**src/rtl/pc_pkg.sv**
```systemverilog
// Shared types and helpers for the fetch-PC predictor: 2-bit direction counter
// encoding plus saturating update functions.
package pc_pkg;

  typedef enum logic [1:0] {
    STRONG_NT = 2'b00,
    WEAK_NT   = 2'b01,
    WEAK_T    = 2'b10,
    STRONG_T  = 2'b11
  } ctr_t;

  localparam ctr_t CTR_RESET = WEAK_NT;
  localparam ctr_t CTR_ALLOC = WEAK_T;

  function automatic ctr_t sat_inc(ctr_t c);
    case (c)
      STRONG_NT: return WEAK_NT;
      WEAK_NT:   return WEAK_T;
      default:   return STRONG_T;
    endcase
  endfunction

  function automatic ctr_t sat_dec(ctr_t c);
    case (c)
      STRONG_T: return WEAK_T;
      WEAK_T:   return WEAK_NT;
      default:  return STRONG_NT;
    endcase
  endfunction

endpackage

```
**src/rtl/btb_table.sv**
```systemverilog
// Direct-mapped branch target buffer: combinational lookup on the fetch PC,
// synchronous allocate/train from the EX resolution port.
module btb_table
  import pc_pkg::*;
#(
  parameter int XLEN        = 32,
  parameter int BTB_ENTRIES = 16,
  parameter int INST_BYTES  = 4
) (
  input  logic            clk,
  input  logic            reset,
  input  logic [XLEN-1:0] lookup_pc,
  output logic            lookup_taken,
  output logic [XLEN-1:0] lookup_target,
  input  logic            upd_valid,
  input  logic [XLEN-1:0] upd_pc,
  input  logic            upd_taken,
  input  logic [XLEN-1:0] upd_target
);

  localparam int IDX_W = $clog2(BTB_ENTRIES);
  localparam int OFF   = $clog2(INST_BYTES);
  localparam int TAG_W = XLEN - OFF - IDX_W;

  logic [BTB_ENTRIES-1:0] valid;
  logic [TAG_W-1:0]       tag    [BTB_ENTRIES];
  logic [XLEN-1:0]        target [BTB_ENTRIES];
  ctr_t                   ctr    [BTB_ENTRIES];

  logic [IDX_W-1:0] l_idx, u_idx;
  logic [TAG_W-1:0] l_tag, u_tag;
  logic             l_hit, u_hit;

  assign l_idx = lookup_pc[OFF +: IDX_W];
  assign l_tag = lookup_pc[OFF+IDX_W +: TAG_W];
  assign u_idx = upd_pc[OFF +: IDX_W];
  assign u_tag = upd_pc[OFF+IDX_W +: TAG_W];

  // Byte-offset bits never reach the table.
  logic unused_off;
  assign unused_off = ^{lookup_pc[OFF-1:0], upd_pc[OFF-1:0]};

  assign l_hit         = valid[l_idx] && (tag[l_idx] == l_tag);
  assign u_hit         = valid[u_idx] && (tag[u_idx] == u_tag);
  assign lookup_taken  = l_hit && ctr[l_idx][1];
  assign lookup_target = l_hit ? target[l_idx] : '0;

  // No bypass: a same-cycle lookup reads the pre-edge contents.
  always_ff @(posedge clk or posedge reset) begin
    if (reset) begin
      valid <= '0;
      for (int i = 0; i < BTB_ENTRIES; i++) begin
        tag[i]    <= '0;
        target[i] <= '0;
        ctr[i]    <= CTR_RESET;
      end
    end else if (upd_valid) begin
      if (u_hit) begin
        if (upd_taken) begin
          ctr[u_idx]    <= sat_inc(ctr[u_idx]);
          target[u_idx] <= upd_target;
        end else begin
          ctr[u_idx]    <= sat_dec(ctr[u_idx]);
        end
      end else if (upd_taken) begin
        valid[u_idx]  <= 1'b1;
        tag[u_idx]    <= u_tag;
        target[u_idx] <= upd_target;
        ctr[u_idx]    <= CTR_ALLOC;
      end
    end
  end

endmodule

```
**src/rtl/pc_predict_unit.sv**
```systemverilog
// IF-stage fetch PC register with BTB-driven next-PC selection and EX redirect.
module pc_predict_unit
  import pc_pkg::*;
#(
  parameter int              XLEN         = 32,
  parameter logic [XLEN-1:0] RESET_VECTOR = 32'h0000_0000,
  parameter int              BTB_ENTRIES  = 16,
  parameter int              INST_BYTES   = 4
) (
  input  logic            clk,
  input  logic            reset,
  input  logic            pc_write,
  output logic [XLEN-1:0] pc_current,
  output logic            pred_taken,
  output logic [XLEN-1:0] pred_target,
  input  logic            ex_valid,
  input  logic [XLEN-1:0] ex_pc,
  input  logic            ex_taken,
  input  logic [XLEN-1:0] ex_target,
  input  logic            ex_redirect,
  input  logic [XLEN-1:0] ex_redirect_pc
);

  localparam logic [XLEN-1:0] STEP = XLEN'(INST_BYTES);

  logic [XLEN-1:0] pc_q, pc_next;

  btb_table #(
    .XLEN        (XLEN),
    .BTB_ENTRIES (BTB_ENTRIES),
    .INST_BYTES  (INST_BYTES)
  ) u_btb (
    .clk           (clk),
    .reset         (reset),
    .lookup_pc     (pc_q),
    .lookup_taken  (pred_taken),
    .lookup_target (pred_target),
    .upd_valid     (ex_valid),
    .upd_pc        (ex_pc),
    .upd_taken     (ex_taken),
    .upd_target    (ex_target)
  );

  // A flush from EX beats a hazard stall.
  always_comb begin
    pc_next = pc_q + STEP;
    if (ex_redirect)     pc_next = ex_redirect_pc;
    else if (!pc_write)  pc_next = pc_q;
    else if (pred_taken) pc_next = pred_target;
  end

  always_ff @(posedge clk or posedge reset) begin
    if (reset) pc_q <= RESET_VECTOR;
    else       pc_q <= pc_next;
  end

  assign pc_current = pc_q;

endmodule
```
**config.mk**
```make
export PLATFORM = asap7
export DESIGN_NAME = pc_predict_unit
export DESIGN_NICKNAME = d
export VERILOG_FILES = /design/src/rtl/pc_pkg.sv /design/src/rtl/btb_table.sv /design/src/rtl/pc_predict_unit.sv
export SDC_FILE = /design/constraint.sdc
export NUM_CORES = 2
export LEC_CHECK = 0
export BUFFER_PORTS_ARGS = -buffer_cell BUFx2_ASAP7_75t_R
export CAP_MARGIN = 20
export CORE_ASPECT_RATIO = 1.2
export CORE_MARGIN = 1
export CORE_UTILIZATION = 50
export CORNER = WC
export CTS_BUF_LIST = BUFx2_ASAP7_75t_R
export CTS_CLUSTER_DIAMETER = 10
export DETAILED_ROUTE_END_ITERATION = 7
export PLACE_DENSITY = 0.7
export REMOVE_ABC_BUFFERS = 1
export SYNTH_ARGS = -nofsm -noshare
export SYNTH_HDL_FRONTEND = slang
export SYNTH_SLANG_ARGS = --single-unit
```
**constraint.sdc**
```tcl
# times in ps, capacitances in fF
create_clock -name clk -period 6140 [get_ports clk]
set_input_delay 307 -clock clk [delete_from_list [all_inputs] [get_ports clk]]
set_output_delay 307 -clock clk [all_outputs]
set_load 2 [all_outputs]
```
==> impl_metrics.toml <==
[floorplanning]
core-area_sq_mm = 0.001780
die_area_sq_mm = 0.001964
dieHeight_um = 48.34
io_pins = 167
initial_core_util = 0.5027
die_w_um = 40.62
fp-row-count = 171

[place]
postPlaceCellArea_sq_um = 930.6
place_congestion = 0.6194
place_hpwl_mm = 15.82
place_ws_ps = 4242
dp.cells = 7842
io_buffer_count = 164

[logic_synthesis]
async_flop_share = 1.000
synthTopCellsByArea = "DFFASRHQNx1, OA21x2, NAND2x1, OA211x2, AO21x1"
syn_area_per_cell_sq_um = 0.1327
synth_warnings = 1
synth_ff_type = "DFFASRHQNx1"
synth.largest_area_cell = "DFFASRHQNx1"
synth_area_sq_um = 894.8
ys_types = 41
syn-instance-count = 6741
synth_seq_area_share = 0.4270
ys_seq_elements = 1008
synth_top_area_frac = 0.4270

[detailed_routing]
drt-vias-per-instance = 8.718
drc_errors = 0
dr.pass1.iters = 4
routed-wl-m3_mm = 13.04
drt_iter0_markers = 2039
route.vias.total = 71108
drt-total-wl_mm = 26.96
ant_nets = 0
wl_m2_mm = 8.088
wl_per_cell_um = 3.306
top_layer = "M7"
wl_m4_mm = 4.950

[grt]
grt_overflow_total = 0
grt_max_degree = 99
grt_pass1_wl_mm = 38.12
grt_pass1_vias = 60475
grtUsageTotal = 0.1600

[min_path]
hold_path_class = "in -> reg"
min_delay_path_depth = 2

[timing]
maxSlewViolCount = 0
rsz0062_at_grt = "false"
finalHoldViolCount = 0
worstMarginPinSlew_ps = 316.7
fin_skew_ps = 27.63
setup_viol = 0
fin_crit_sh = 0.2824
setup_slack_ps = 4406
slew_headroom = 0.01020
period_needed_ps = 1734
clock.fmax_ghz = 0.5766

[clocking]
cts_buffer_depth = 3
h-tree-depth = 4
clkTransAtPathRegs_ps = 42
clk_latency_ps = 254
cts_buffers = 180
ctsHoldBuffers = 0
cts-resized-gates = 0
cts_tree = "built"
postCtsSetupBuffers = 0
clock-sinks = 1008
cts_root_buffer = "BUFx2"

[final_layout]
finalNetCount = 7698
fin_util = 0.5355
area_growth_pct = 6.531
drive_gt1_frac = 0.3392
final_cells = 8156
nFillCells = 9501
diodes = 0
fin_area_sq_um = 953.3

[critical_path]
cp_max_fo = 64
worstRegToRegCells = 14
critPathLaunchType = "flop"
worstReg2RegEnd = "u_btb.tag[21]$_DFFE_PP0P_"
worst_ep_arrival_time_ps = 1427
endpoint = "pred_target[20]"
critPathLaunch = "pc_current[2]$_DFFE_PP0P_"
cp-end-kind = "output port"
cp.required_ps = 5833
critPathKind = "reg -> out"
rrSetupSlack_ps = 4753
reg2reg_from = "u_btb.tag[243]$_DFFE_PP0P_"

[flow_run]
cap_violations = 0

[power]
finalPower_w = 0.0004714
power_leakage_nw = 8583
irDropWorstVdd_v = 0.0001752
powerDensity_mw_per_mm2 = 494.5

[status]
status = "finished, final reports clean"
## cells in the final DEF (no fill, tap or decap), types with 43 or more instances in the layout
cell type,synthesis,routed
AO21x1,561,561
DFFASRHQNx1,1008,1008
NAND2x1,961,961
AND2x2,137,137
OR2x2,232,232
TIEHIx1,1,1008
OA211x2,637,637
INVx1,667,658
AO22x1,46,46
OAI21x1,49,49
NOR2x1,128,128
AND4x1,50,50
BUFx2,616,492
AOI21x1,101,101
AND3x1,151,151
OR3x1,258,258
OA21x2,929,929
BUFx5,0,43
## power by group
group          leakage, nW  switching [W]  internal [W]  total (W)
combinational         5690      0.0000788     0.0000876   0.000172
clock                  294      0.0000589     0.0000364  0.0000956
sequential            2600      0.0000216      0.000180   0.000204
## through the flow
step / hold slack (ps) / setup TNS [ps]
after floorplan: 85.67 / -103318
after global placement: 88.65 / 0
after detailed placement: 89.76 / 0
after CTS: 62.03 / 0
after global routing: 37.89 / 0
final: 81.08 / 0
## area by class of cell
type	count	area, sq um	area share
clock buffers	277	20.19	0.02118
clock inverters	37	2.435	0.002554
inverters	668	29.52	0.03097
multi-input cells	4422	436.3	0.4577
flip-flops and latches	1008	382.1	0.4009
well taps	428	12.48	0.01309
tie cells	1008	44.09	0.04625
repair buffers	308	26.16	0.02744
## flip-flops by register name, summed over array words and instances, names as in the netlist
| register | count |
|---|---|
| pc_current | 32 |
| u_btb.ctr | 32 |
| u_btb.tag | 416 |
| u_btb.target | 512 |
| u_btb.valid | 16 |
## metal layers
layer	up-vias	track usage
M1	23611	-
M2	39866	0.3613
M3	6888	0.3261
M4	722	0.06409
M5	17	0.03485
M6	4	0.00003122
M7	-	0.0005067
## Yosys cell counts, drive strengths merged, types with 4 or more instances
cell type  number
AND2          137
AND3          151
AND4           50
AO21          561
AO22           46
AO221          10
AO32            4
AOI21         101
AOI211         11
AOI22           8
BUF           642
DFFASRHQN    1008
INV           668
NAND2         962
NAND3          12
NOR2          128
NOR3           26
OA21          929
OA211         637
OA33           21
OAI21          49
OAI22           9
OR2           232
OR3           258
OR4            30
OR5            15
XNOR2          23
## logic make-up after synthesis
logic type	count (synthesis)	synth area share
AO/OA/AOI/OAI	2394	0.2822
flip-flops	1008	0.4270
AND/OR/NAND/NOR	2002	0.2007
adder cells (fa/ha/maj)	2	0.0002933
XOR/XNOR	24	0.004318
other	1	0.00004888
buffers and inverters	1310	0.08540
## worst max-delay path: stages, from the launching register on
cell	delay, ps
DFFASRHQNx1	147
BUFx5	125
BUFx5	128
NAND2x1	27
OA211x2	59
OA33x2	61
AND2x2	43
AO32x1	58
OR5x1	77
OR4x1	70
NOR2x1	71
NAND2x1	41
BUFx2	79
NOR2x1	68
BUFx2	54
## worst min path at each step
stage                                  to  slack (ps)                  startpoint
2_1_floorplan  u_btb.valid[3]$_DFFE_PP0P_          86  u_btb.valid[3]$_DFFE_PP0P_
3_3_place_gp   u_btb.valid[7]$_DFFE_PP0P_          89  u_btb.valid[7]$_DFFE_PP0P_
3_5_place_dp   u_btb.valid[3]$_DFFE_PP0P_          90  u_btb.valid[3]$_DFFE_PP0P_
4_1_cts         pc_current[0]$_DFFE_PP0P_          62           ex_redirect_pc[0]
5_1_grt         pc_current[0]$_DFFE_PP0P_          38           ex_redirect_pc[0]
6_report        pc_current[0]$_DFFE_PP0P_          81           ex_redirect_pc[0]
Power figures use the tool's default switching activity.
